[src/rtl/cordic_pkg.sv]
// Shared types and constants for the CORDIC sharing controller.
package cordic_pkg;

  localparam int ANGLE_W  = 8;
  localparam int TRIG_W   = 8;
  localparam int TAG_ID_W = 3;  // wide enough for up to 8 requesters

  localparam logic signed [ANGLE_W-1:0] ANGLE_MAX = 8'sd100;
  localparam logic signed [ANGLE_W-1:0] ANGLE_MIN = -8'sd100;

  // Tag carried alongside the core pipeline for each issued angle
  typedef struct packed {
    logic                valid;
    logic [TAG_ID_W-1:0] id;
    logic                sat;
  } tag_t;

  typedef struct packed {
    logic                      sat;
    logic signed [ANGLE_W-1:0] angle;
  } clamp_t;

  // Limit an angle to roughly +/-pi/2 in Q2.6, flagging when it had to be clamped
  function automatic clamp_t clamp_angle(input logic signed [ANGLE_W-1:0] a);
    clamp_t r;
    if (a > ANGLE_MAX) begin
      r.sat   = 1'b1;
      r.angle = ANGLE_MAX;
    end else if (a < ANGLE_MIN) begin
      r.sat   = 1'b1;
      r.angle = ANGLE_MIN;
    end else begin
      r.sat   = 1'b0;
      r.angle = a;
    end
    return r;
  endfunction

endpackage

[src/rtl/cordic_share_ctrl_rr_arbiter.sv]
// Round-robin arbiter: one-hot grant, search starts after the last accepted requester.
module rr_arbiter #(
  parameter int NUM_REQ = 4,
  parameter int ID_W    = 2
) (
  input  logic               clk,
  input  logic               rst,
  input  logic [NUM_REQ-1:0] req,
  output logic [NUM_REQ-1:0] grant,
  output logic [ID_W-1:0]    grant_id,
  output logic               accept
);

  logic [ID_W-1:0] ptr;
  logic [ID_W-1:0] idx;
  logic            found;

  // Pick the first requester at or after the pointer, wrapping modulo NUM_REQ
  always_comb begin
    grant    = '0;
    grant_id = '0;
    found    = 1'b0;
    idx      = '0;
    if (!rst) begin
      for (int unsigned k = 0; k < NUM_REQ; k++) begin
        idx = ID_W'((32'(ptr) + k) % NUM_REQ);
        if (!found && req[idx]) begin
          grant[idx] = 1'b1;
          grant_id   = idx;
          found      = 1'b1;
        end
      end
    end
    accept = found;
  end

  // Move priority to the requester after the one just accepted
  always_ff @(posedge clk or posedge rst) begin
    if (rst) begin
      ptr <= '0;
    end else if (accept) begin
      ptr <= (grant_id == ID_W'(NUM_REQ - 1)) ? '0 : grant_id + ID_W'(1);
    end
  end

endmodule

[src/rtl/cordic_share_ctrl.sv]
// Shares one fixed-latency CORDIC core among NUM_REQ requesters, tagging results by owner.
module cordic_share_ctrl
  import cordic_pkg::*;
#(
  parameter int NUM_REQ  = 4,
  parameter int PIPE_LAT = 8,
  parameter int ID_W     = 2
) (
  input  logic                 clk,
  input  logic                 rst,
  input  logic [NUM_REQ-1:0]   req_valid,
  input  logic [NUM_REQ*8-1:0] req_angle,
  output logic [NUM_REQ-1:0]   req_ready,
  output logic [7:0]           cor_in,
  input  logic [7:0]           cor_sine,
  input  logic [7:0]           cor_cosine,
  output logic                 rsp_valid,
  output logic [ID_W-1:0]      rsp_id,
  output logic [7:0]           rsp_sine,
  output logic [7:0]           rsp_cosine,
  output logic                 rsp_sat,
  output logic                 busy
);

  logic [NUM_REQ-1:0]        grant;
  logic [ID_W-1:0]           grant_id;
  logic                      accept;
  logic signed [ANGLE_W-1:0] sel_angle;
  clamp_t                    clamped;

  // Stage 0 is loaded on the accept edge; stage PIPE_LAT lines up with the core output.
  tag_t tag_pipe [PIPE_LAT+1];

  rr_arbiter #(
    .NUM_REQ (NUM_REQ),
    .ID_W    (ID_W)
  ) u_arb (
    .clk      (clk),
    .rst      (rst),
    .req      (req_valid),
    .grant    (grant),
    .grant_id (grant_id),
    .accept   (accept)
  );

  assign req_ready = grant;

  // Select the granted requester's angle and clamp it into the core's legal range
  always_comb begin
    sel_angle = '0;
    for (int unsigned i = 0; i < NUM_REQ; i++) begin
      if (grant[i]) sel_angle = req_angle[8*i +: 8];
    end
    clamped = clamp_angle(sel_angle);
  end

  // Drive the core and push a tag for every accepted request
  always_ff @(posedge clk or posedge rst) begin
    if (rst) begin
      cor_in <= '0;
      for (int unsigned k = 0; k <= PIPE_LAT; k++) tag_pipe[k] <= '0;
    end else begin
      if (accept) begin
        cor_in      <= clamped.angle;
        tag_pipe[0] <= '{valid: 1'b1, id: TAG_ID_W'(grant_id), sat: clamped.sat};
      end else begin
        tag_pipe[0] <= '0;
      end
      for (int unsigned k = 1; k <= PIPE_LAT; k++) tag_pipe[k] <= tag_pipe[k-1];
    end
  end

  // Capture the core result when its tag reaches the end of the pipe
  always_ff @(posedge clk or posedge rst) begin
    if (rst) begin
      rsp_valid  <= 1'b0;
      rsp_id     <= '0;
      rsp_sine   <= '0;
      rsp_cosine <= '0;
      rsp_sat    <= 1'b0;
    end else begin
      rsp_valid <= tag_pipe[PIPE_LAT].valid;
      if (tag_pipe[PIPE_LAT].valid) begin
        rsp_id     <= ID_W'(tag_pipe[PIPE_LAT].id);
        rsp_sine   <= cor_sine;
        rsp_cosine <= cor_cosine;
        rsp_sat    <= tag_pipe[PIPE_LAT].sat;
      end
    end
  end

  // Busy while any tag is in flight or a response is being presented
  always_comb begin
    busy = rsp_valid;
    for (int unsigned k = 0; k <= PIPE_LAT; k++) busy = busy | tag_pipe[k].valid;
  end

endmodule

[config.mk]
export PLATFORM = asap7
export DESIGN_NAME = cordic_share_ctrl
export DESIGN_NICKNAME = d
export VERILOG_FILES = /design/src/rtl/cordic_pkg.sv /design/src/rtl/cordic_share_ctrl_rr_arbiter.sv /design/src/rtl/cordic_share_ctrl.sv
export SDC_FILE = /design/constraint.sdc
export NUM_CORES = 1
export LEC_CHECK = 0
export ABC_AREA = 1
export ABC_CLOCK_PERIOD_IN_PS = 520
export BUFFER_PORTS_ARGS = -buffer_cell BUFx3_ASAP7_75t_R
export CAP_MARGIN = 30
export CORE_ASPECT_RATIO = 0.6
export CORE_UTILIZATION = 43
export CORNER = BC
export DETAILED_ROUTE_END_ITERATION = 10
export MAX_ROUTING_LAYER = M5
export PLACE_DENSITY = 0.71
export SLEW_MARGIN = 15
export SYNTH_ARGS = -nofsm -noshare
export SYNTH_HDL_FRONTEND = slang
export SYNTH_SLANG_ARGS = --single-unit
[constraint.sdc]
# times in ps, capacitances in fF
create_clock -name clk -period 520 [get_ports clk]
set_clock_uncertainty 15 [all_clocks]
set_input_delay 78 -clock clk [delete_from_list [all_inputs] [get_ports clk]]
set_output_delay 78 -clock clk [all_outputs]
set_load 5 [all_outputs]
==> results of run 1 <==
layer usage:
metal / routed length (um) / vias to the layer above / GRT usage, %
M7: 0 / - / -
M6: 0 / 0 / -
M5: 32 / 0 / 2.26
M4: 89 / 35 / 2.84
M3: 376 / 215 / 11.3
M2: 418 / 1870 / 16.8
M1: - / 1428 / -
sequential cells by signal, summed over array words and instances (netlist names):
name	count
rsp_sat	1
u_arb.ptr	2
cor_in	8
rsp_cosine	8
rsp_id	2
tag_pipe	36
rsp_valid	1
rsp_sine	8
power groups by stage:
| stage | combinational (mW) | clock, mW | sequential (mW) |
|---|---|---|---|
| 2_1_floorplan | 0.621 | 0 | 0.304 |
| 3_3_place_gp | 0.690 | 0 | 0.313 |
| 3_5_place_dp | 0.694 | 0 | 0.314 |
| 4_1_cts | 0.696 | 0.142 | 0.309 |
| 5_1_grt | 0.724 | 0.147 | 0.312 |
| 6_report | 0.691 | 0.139 | 0.309 |
cell usage after synthesis, types with 2 or more instances:
cell and instances:
INVx2 4, BUFx6f 3, OAI21x1 29, AND2x2 8, NAND3x2 2, BUFx2 5
BUFx12f 3, NAND3x1 5, OAI22x1 6, NOR3x1 7, NOR2x2 10, NAND2x2 10
NAND2x1 31, NOR2x1 56, AOI21x1 13, OR4x1 4, DFFASRHQNx1 66, AO21x1 26
INVx1 101
cell families (layout without fill, tap and decap cells):
kind of cell / count (synthesis) / after routing
AO/OA/AOI/OAI: 76 / 76
XOR/XNOR: 2 / 2
other: 1 / 66
AND/OR/NAND/NOR: 135 / 135
flip-flops: 66 / 66
buffers and inverters: 118 / 213
path summary, 6_finish.rpt:
kind                                           from  cells past startpoint                      end
hold / removal               tag_pipe[30]$_DFF_PP0_                      1   tag_pipe[25]$_DFF_PP0_
setup reg to reg           u_arb.ptr[0]$_DFFE_PP0P_                     16    cor_in[1]$_DFFE_PP0P_
max in group asynchronous                       rst                      4  rsp_sine[4]$_DFFE_PP0P_
min in group asynchronous                       rst                      2   tag_pipe[41]$_DFF_PP0_
setup / recovery           u_arb.ptr[0]$_DFFE_PP0P_                     12             req_ready[3]
hold reg to reg              tag_pipe[30]$_DFF_PP0_                      1   tag_pipe[25]$_DFF_PP0_
worst max-delay path: cells and delay by family (launching register included):
family,cells,cell delay (ps)
simple gates,4,88
buf+inv,5,100
compound gates,3,58
flops,1,53
layout make-up:
cell class | count | share of cell area [%]
sequential | 66 | 37.1
inverter | 107 | 7.18
tap | 62 | 2.68
clock buffer | 10 | 1.71
clock inverter | 6 | 0.844
timing repair buffer | 90 | 12.0
multi-input combinational | 213 | 34.1
tie | 66 | 4.28
==> out/metrics.cfg, run 1 <==
[outcome]
run_status = completed

[worst_setup_path]
cp-end-kind = output pin
crit_arrival_ps = 356
required_ps = 427
worstSetupPathType = reg2out
cp_slowest_cell = DFFASRHQNx1
r2r_setup_slack_ps = 125
critPathLaunchType = flop
cpPeakStageDelay_ps = 53
worstPathCellList = BUFx3 -> INVx5 -> NAND2x1 -> AOI21x1 -> NOR2x2 -> INVx2 -> OAI21x1 -> NAND2x1 -> AOI21x1 -> NAND2x2 -> INVx3 -> BUFx3
crit_fanout = 14

[synthesis]
synth-xor-area-share_pct = 0.589
async_flop_share_pct = 100
yosys_warnings = 1
netlist.area_leader.share_pct = 45.9
ys_ff_latch = 66
yosysTopAreaCell = DFFASRHQNx1
yosysSeqAreaShare_pct = 45.9
synth_flop_cell = DFFASRHQNx1
synthSimpleGateAreaFrac_pct = 26.3
synth_comb_area_leader = simple AND/OR/NAND/NOR gates
ys_types = 28
avgSynthCellArea_um2 = 0.137
synthCells = 398
synth_area_um2 = 54.5
synthAdderAreaFrac_pct = 0
synth_area_leaders = DFFASRHQNx1 (46%), NOR2x1 (9.0%), INVx1 (8.1%)
synth_compound_area_share_pct = 15.4

[cells_and_area]
areaGrowthSynthToFinish_pct = 23.7
layout.nets = 607
final_cell_mix = INVx1 (100), BUFx3 (89), DFFASRHQNx1 (66), TIEHIx1 (66), NOR2x1 (56)
regArea_um2 = 25.0
n_antenna_cell = 0
stdcell_area_um2 = 67.4
post-route-util_pct = 55.6
drive_gt1_share_pct = 26.2
final_common_cell = INVx1
finalNonFillerCells = 620
multiInputGateArea_um2 = 23.0
fill_cells = 639

[pwr]
seqPwrFrac_pct = 27.1
power.density_mw_per_mm2 = 16900
p_int_mw = 0.578
total_power_mw = 1.14
cellLeakagePower_nw = 31.6
clkPwrFrac_pct = 12.2
irDropWorstVdd_v = 0.00379
power_switching_share_pct = 49.3
share_comb_of_total_power_pct = 60.7
switchingPower_mw = 0.562

[placed_design]
post-place-ws_ps = 126
dpl_cell_area_um2 = 65.7
hpwl_um = 749
portBuffers = 86
dp.cells = 604
gp_congestion = 0.573

[sta]
max_slew_margin_pct = 72.6
period_minus_slack_ps = 449
slew_violations = 0
holdWs_ps = 13.8
post-route-period-util_pct = 86.3
rsz0062_at_grt = false
fmax_mhz = 2230
tns_ps = 0
tightest_slew_ps = 87.6
setup_viol = 0
hold_viol = 0
setup_slack_ps = 71.3

[detailed_routing]
dr.pass1.iters = 3
via_count = 3548
drt_iter0_markers = 57
drcViolationCount = 0
wl_per_cell_um = 1.48
wirelength_um = 917
viasPerCell = 5.72
antenna_left = 0

[clock_network]
hold_buffers = 0
cts-htree-levels = 3
post_cts.repair.setup_buffers = 0
cts_made_buffers = 9
ctsResizeCount = 0
cts_tree = done
clockBufferDepth = 2
cts_num_sinks = 66
clkLatencyLatePin_ps = 46
cts.clk_slew.worst_paths_ps = 18
cts_root_buf = BUFx4

[grt]
grt_pass1_vias = 3342
grt_usage_pct = 8.75
grt.overflow.total = 0
grt_max_degree = 52
grt_pass1_wl_um = 1550

[run]
max_cap_viol_count = 0

[min_path]
hold_path.class = reg2reg

[die]
initial_core_util_pct = 45.0
dieArea_um2 = 177
coreArea_um2 = 121
ioPinCount = 87
dieWidth_um = 16.5
rows = 31
die_h_um = 10.7

Power figures use the tool's default switching activity.
==> run 2, diff against run 1 <==
--- a/config.mk
+++ b/config.mk
@@ -6,15 +6,17 @@
 export NUM_CORES = 1
 export LEC_CHECK = 0
 export ABC_AREA = 1
-export ABC_CLOCK_PERIOD_IN_PS = 520
+export ABC_CLOCK_PERIOD_IN_PS = 430
 export BUFFER_PORTS_ARGS = -buffer_cell BUFx3_ASAP7_75t_R
 export CAP_MARGIN = 30
 export CORE_ASPECT_RATIO = 0.6
 export CORE_UTILIZATION = 43
 export CORNER = BC
+export CTS_BUF_LIST = BUFx4_ASAP7_75t_R
 export DETAILED_ROUTE_END_ITERATION = 10
 export MAX_ROUTING_LAYER = M5
 export PLACE_DENSITY = 0.71
+export SKIP_LAST_GASP = 1
 export SLEW_MARGIN = 15
 export SYNTH_ARGS = -nofsm -noshare
 export SYNTH_HDL_FRONTEND = slang
==> constraint.sdc (replaced) <==
# times in ps, capacitances in fF
create_clock -name clk -period 430 [get_ports clk]
set_clock_uncertainty 15 [all_clocks]
set_input_delay 64.5 -clock clk [delete_from_list [all_inputs] [get_ports clk]]
set_output_delay 64.5 -clock clk [all_outputs]
set_load 5 [all_outputs]
==> run 2 against run 1 <==
Sequential cell count unchanged. Register-to-register slack got worse by 81 ps. Critical path depth unchanged. Setup slack got worse by 49 ps. Combinational power increased by 23%. Die area unchanged. Design area decreased by 0.13%. Non-clock buffer count increased by 2. Critical path type unchanged. Largest cell class unchanged.
==> out/metrics.cfg, run 2 (synthesis gave the netlist of run 1 again) <==
[worst_setup_path]
required_ps = 351  ; was 427 ps
r2r-start = u_arb.ptr[0]$_DFFE_PP0P_  ; unchanged
r2r-end = cor_in[0]$_DFFE_PP0P_  ; was cor_in[1]$_DFFE_PP0P_
cp-end-kind = output pin  ; unchanged
crit_fanout = 17  ; was 14
critPathLaunchType = flop  ; unchanged
r2r_setup_slack_ps = 45  ; was 125 ps
worstSetupPathType = reg2out  ; unchanged
crit_arrival_ps = 328  ; was 356 ps
ff2ff_path_depth = 17  ; was 16

[pwr]
total_power_mw = 1.37  ; was 1.14 mW
irDropWorstVdd_v = 0.00386  ; was 0.00379 V
cellLeakagePower_nw = 31.6  ; about the same
power.density_mw_per_mm2 = 20300  ; was 16900 mW/mm^2

[grt]
grt_pass1_vias = 3335  ; was 3342
grt_pass1_wl_um = 1570  ; was 1550 um
grt_max_degree = 46  ; was 52
grt.overflow.total = 0  ; unchanged
grt_usage_pct = 8.89  ; was 8.75%

[die]
dieWidth_um = 16.5  ; unchanged
ioPinCount = 87  ; unchanged
die_h_um = 10.7  ; unchanged
coreArea_um2 = 121  ; unchanged
dieArea_um2 = 177  ; unchanged
initial_core_util_pct = 45.0  ; unchanged
rows = 31  ; unchanged

[detailed_routing]
drt_iter0_markers = 77  ; was 57
viasPerCell = 5.69  ; was 5.72
drcViolationCount = 0  ; unchanged
dr.pass1.iters = 4  ; was 3
via_count = 3540  ; was 3548
wirelength_um = 944  ; was 917 um
wl_m2_um = 430  ; was 418 um
wl_per_cell_um = 1.52  ; was 1.48 um
dr.max_layer_used = M5  ; unchanged
antenna_left = 0  ; unchanged
wl_m3_um = 392  ; was 376 um
wl_m4_um = 87  ; was 89 um

[clock_network]
cts.clk_slew.worst_paths_ps = 17  ; was 18 ps
post_cts.repair.setup_buffers = 0  ; unchanged
cts_tree = done  ; unchanged
cts-htree-levels = 3  ; unchanged
hold_buffers = 0  ; unchanged
ctsResizeCount = 0  ; unchanged
clkLatencyLatePin_ps = 46  ; about the same
cts_root_buf = BUFx4  ; unchanged
clockBufferDepth = 2  ; unchanged
cts_made_buffers = 9  ; unchanged
cts_num_sinks = 66  ; unchanged

[cells_and_area]
layout.nets = 609  ; was 607
final_cell_mix = INVx1 (100), BUFx3 (91), DFFASRHQNx1 (66), TIEHIx1 (66), NOR2x1 (56)  ; was INVx1 (100), BUFx3 (89), DFFASRHQNx1 (66), TIEHIx1 (66), NOR2x1 (56)
areaGrowthSynthToFinish_pct = 23.5  ; was 23.7%
largest_register_ffs = 36  ; unchanged
stdcell_area_um2 = 67.3  ; was 67.4 um^2
n_antenna_cell = 0  ; unchanged
fill_cells = 656  ; was 639
drive_gt1_share_pct = 26.4  ; was 26.2%
final_common_cell = INVx1  ; unchanged
regMostFlops = tag_pipe  ; unchanged

[sta]
max_slew_margin_pct = 71.7  ; was 72.6%
slew_violations = 0  ; unchanged
fmax_mhz = 2450
tightest_slew_ps = 90.5  ; was 87.6 ps
period_minus_slack_ps = 408
post-route-period-util_pct = 94.8
setup_viol = 0  ; unchanged
rsz0062_at_grt = false  ; unchanged
hold_viol = 0  ; unchanged
tns_ps = 0  ; unchanged

[placed_design]
gp_congestion = 0.588  ; was 0.573
hpwl_um = 769  ; was 749 um
dpl_cell_area_um2 = 65.7  ; unchanged
portBuffers = 86  ; unchanged

[min_path]
min_path_cells = 2  ; was 1
worstHoldStart = cor_cosine[3]  ; was tag_pipe[30]$_DFF_PP0_
whs_endpoint = rsp_cosine[3]$_DFFE_PP0P_  ; was tag_pipe[25]$_DFF_PP0_
hold_path.class = in2reg  ; was reg2reg

[run]
max_cap_viol_count = 0  ; unchanged

[outcome]
run_status = completed  ; unchanged

run 2: cell type report:
cell class              instances  area [um^2]  area share, %
well taps                      62         1.81           2.69
clock buffers                   9        0.919           1.36
inverters                     107         4.84           7.19
clock inverters                 7        0.539          0.802
repair buffers                 92         8.28           12.3
multi-input cells             213         23.0           34.2
tie cells                      66         2.89           4.29
flip-flops and latches         66         25.0           37.2
run 2: worst max-delay path by stage:
stage / from / to / slack [ps] / cells after the start
CTS: u_arb.ptr[0]$_DFFE_PP0P_ / req_ready[3] / 11 / 12
detailed placement: u_arb.ptr[0]$_DFFE_PP0P_ / cor_in[0]$_DFFE_PP0P_ / 54 / 16
finish: u_arb.ptr[0]$_DFFE_PP0P_ / req_ready[3] / 22 / 12
global placement: u_arb.ptr[0]$_DFFE_PP0P_ / cor_in[0]$_DFFE_PP0P_ / 63 / 16
global route: u_arb.ptr[0]$_DFFE_PP0P_ / req_ready[3] / 10 / 12
floorplan: rst / cor_in[2]$_DFFE_PP0P_ / 81 / 9
run 2: per-layer routing:
metal / up-vias / track usage [%]
M7: - / -
M6: 0 / -
M5: 0 / 2.17
M4: 36 / 3.19
M3: 173 / 11.3
M2: 1899 / 17.1
M1: 1432 / -
run 2: critical path, cell delays in order, from the launching register on:
cell and delay, ps:
DFFASRHQNx1 40, BUFx3 30, INVx5 25, NAND2x1 15, AOI21x1 21, NOR2x2 26, INVx2 17, OAI21x1 9
NAND2x1 13, AOI21x1 27, NAND2x2 24, INVx3 8, BUFx3 17
run 2: where the power goes:
group | internal, mW | switching [mW]
Clock | 0.0582 | 0.0863
Sequential | 0.327 | 0.0445
Combinational | 0.301 | 0.548
run 2: metrics by stage:
step	hold WS (ps)	cells	util, %	worst slack, ps
floorplan	15.8	463	-	80.7
global placement	15.9	603	53.9	63.2
detailed placement	16.2	604	54.2	54.3
CTS	11.9	620	55.4	11.2
global route	9.87	622	55.6	9.94
finish	13.0	622	55.6	22.4
==> run 3, diff against run 2 <==
--- a/config.mk
+++ b/config.mk
@@ -6,7 +6,7 @@
 export NUM_CORES = 1
 export LEC_CHECK = 0
 export ABC_AREA = 1
-export ABC_CLOCK_PERIOD_IN_PS = 430
+export ABC_CLOCK_PERIOD_IN_PS = 340
 export BUFFER_PORTS_ARGS = -buffer_cell BUFx3_ASAP7_75t_R
 export CAP_MARGIN = 30
 export CORE_ASPECT_RATIO = 0.6
@@ -15,7 +15,7 @@
 export CTS_BUF_LIST = BUFx4_ASAP7_75t_R
 export DETAILED_ROUTE_END_ITERATION = 10
 export MAX_ROUTING_LAYER = M5
-export PLACE_DENSITY = 0.71
+export PLACE_DENSITY = 0.74
 export SKIP_LAST_GASP = 1
 export SLEW_MARGIN = 15
 export SYNTH_ARGS = -nofsm -noshare
==> constraint.sdc (replaced) <==
# times in ps, capacitances in fF
create_clock -name clk -period 340 [get_ports clk]
set_clock_uncertainty 15 [all_clocks]
set_input_delay 51 -clock clk [delete_from_list [all_inputs] [get_ports clk]]
set_output_delay 51 -clock clk [all_outputs]
set_load 5 [all_outputs]
==> run 3 against run 2 <==
Worst hold slack lost 1.4 ps. Register-to-register slack lost 33 ps. Non-clock buffer count grew 52. Largest power group unchanged.
==> out/metrics.cfg, run 3 (synthesis gave the netlist of run 1 again) <==
[outcome]
run_status = completed  ; unchanged

[sta]
fmax_mhz = 3010
period_minus_slack_ps = 333
post-route-period-util_pct = 97.9
max_slew_margin_pct = 75.1  ; was 71.7%
slew_violations = 0  ; unchanged
tns_ps = 0  ; unchanged
tightest_slew_ps = 79.7  ; was 90.5 ps
hold_viol = 0  ; unchanged
setup_viol = 0  ; unchanged
rsz0062_at_grt = true  ; was false

[detailed_routing]
viasPerCell = 5.57  ; was 5.69
via_count = 3763  ; was 3540
wirelength_um = 992  ; was 944 um
drcViolationCount = 0  ; unchanged
drt_iter0_markers = 62  ; was 77
wl_per_cell_um = 1.47  ; was 1.52 um
dr.pass1.iters = 3  ; was 4
antenna_left = 0  ; unchanged

[pwr]
power.density_mw_per_mm2 = 26600  ; was 20300 mW/mm^2
cellLeakagePower_nw = 36.5  ; was 31.6 nW
irDropWorstVdd_v = 0.00622  ; was 0.00386 V

[worst_setup_path]
r2r-end = cor_in[2]$_DFFE_PP0P_  ; was cor_in[0]$_DFFE_PP0P_
worstSetupPathType = reg2out  ; unchanged
ff2ff_path_depth = 16  ; was 17
r2r_setup_slack_ps = 12  ; was 45 ps
crit_path_start = u_arb.ptr[0]$_DFFE_PP0P_  ; unchanged
required_ps = 274  ; was 351 ps
r2r-start = u_arb.ptr[0]$_DFFE_PP0P_  ; unchanged
cp-end-kind = output pin  ; unchanged
crit_end = req_ready[3]  ; unchanged
critPathLaunchType = flop  ; unchanged
crit_fanout = 6  ; was 17
crit_arrival_ps = 267  ; was 328 ps

[grt]
grt_pass1_wl_um = 1650  ; was 1570 um
grt_max_degree = 42  ; was 46
grt_usage_pct = 9.21  ; was 8.89%
grt.overflow.total = 0  ; unchanged
grt_pass1_vias = 3598  ; was 3335

[cells_and_area]
drive_gt1_share_pct = 33.6  ; was 26.4%
stdcell_area_um2 = 72.8  ; was 67.3 um^2
areaGrowthSynthToFinish_pct = 33.6  ; was 23.5%
layout.nets = 662  ; was 609
n_antenna_cell = 0  ; unchanged
final_cell_mix = BUFx3 (116), INVx1 (100), DFFASRHQNx1 (66), TIEHIx1 (66), NOR2x1 (53)  ; was INVx1 (100), BUFx3 (91), DFFASRHQNx1 (66), TIEHIx1 (66), NOR2x1 (56)
regMostFlops = tag_pipe  ; unchanged
largest_register_ffs = 36  ; unchanged
fill_cells = 611  ; was 656
final_common_cell = BUFx3  ; was INVx1
post-route-util_pct = 60.1  ; was 55.6%
finalNonFillerCells = 675  ; was 622

[clock_network]
clockBufferDepth = 2  ; unchanged
cts.clk_slew.worst_paths_ps = 17  ; about the same
cts_tree = done  ; unchanged
cts-htree-levels = 3  ; unchanged
cts_num_sinks = 66  ; unchanged
cts_root_buf = BUFx4  ; unchanged
clkLatencyLatePin_ps = 45  ; was 46 ps
cts_made_buffers = 9  ; unchanged

[die]
ioPinCount = 87  ; unchanged
dieWidth_um = 16.5  ; unchanged
die_h_um = 10.7  ; unchanged
dieArea_um2 = 177  ; unchanged
initial_core_util_pct = 45.0  ; unchanged
rows = 31  ; unchanged
coreArea_um2 = 121  ; unchanged

[placed_design]
dpl_cell_area_um2 = 66.1  ; was 65.7 um^2
hpwl_um = 772  ; was 769 um
portBuffers = 86  ; unchanged
gp_congestion = 0.584  ; was 0.588
dp.cells = 608  ; was 604

[run]
max_cap_viol_count = 0  ; unchanged

[min_path]
hold_path.class = in2reg  ; unchanged

-- run 3: critical path, stage by stage (launching register included) --
cell and delay [ps]:
DFFASRHQNx1 47, BUFx6f 21, XOR2x2 29, BUFx6f 15, NOR2x2 9, OAI21x1 20, NAND2x1 11, NAND2x1 12
AOI21x1 16, NAND2x2 16, INVx3 7, BUFx6f 14
-- run 3: metrics by stage --
stage	hold WS [ps]	power, mW	setup WS, ps
2_1_floorplan	15.8	1.41	4.22
3_3_place_gp	15.9	1.55	2.51
3_5_place_dp	16.1	1.56	-5.06
4_1_cts	0.107	1.81	0.405
5_1_grt	8.99	2.01	-2.08
6_report	11.6	1.94	7.25
-- run 3: how the worst min path moves through the flow --
stage	startpoint	to	slack [ps]	depth (start not counted)
after floorplan	tag_pipe[5]$_DFF_PP0_	tag_pipe[0]$_DFF_PP0_	16	1
after global placement	tag_pipe[37]$_DFF_PP0_	tag_pipe[32]$_DFF_PP0_	16	1
after detailed placement	tag_pipe[42]$_DFF_PP0_	tag_pipe[37]$_DFF_PP0_	16	1
after CTS	cor_sine[4]	rsp_sine[4]$_DFFE_PP0P_	0.1	2
after global routing	cor_cosine[1]	rsp_cosine[1]$_DFFE_PP0P_	9	3
final	cor_cosine[1]	rsp_cosine[1]$_DFFE_PP0P_	12	3
-- run 3: layout make-up --
class                   count  area, um^2  share of cell area (%)
clock buffers              10        1.02                    1.40
clock inverters             6       0.423                   0.581
inverters                 107        4.88                    6.71
multi-input cells         214        23.6                    32.4
flip-flops and latches     66        25.0                    34.4
well taps                  62        1.81                    2.48
tie cells                  66        2.89                    3.96
repair buffers            144        13.2                    18.1
-- run 3: power by group --
part	total [mW]	internal [mW]	switching, mW
sequential	0.464	0.414	0.0502
combinational	1.29	0.528	0.760
clock	0.183	0.0780	0.105
-- run 3: per-layer routing --
metal  vias up  GRT usage [%]  wire length, um  part of all wire, %
M5           0           2.48               36                  3.6
M2        1986           17.3              428                   43
M3         197           12.3              435                   44
M6           0              -                0                    0
M7           -              -                0                    0
M4          40           2.82               92                  9.3
M1        1540              -                -                    -
-- run 3: repair_timing --
| item | CTS | global route |
|---|---|---|
| pin swaps | 8 | 19 |
| cloned | 1 | 1 |
| resized for setup | 4 | 14 |
| endpoints found under the hold margin | 14 | 2 |
| hold buffers | 14 | 2 |
| endpoints found under the setup margin | 9 | 10 |
| setup buffers | 10 | 24 |
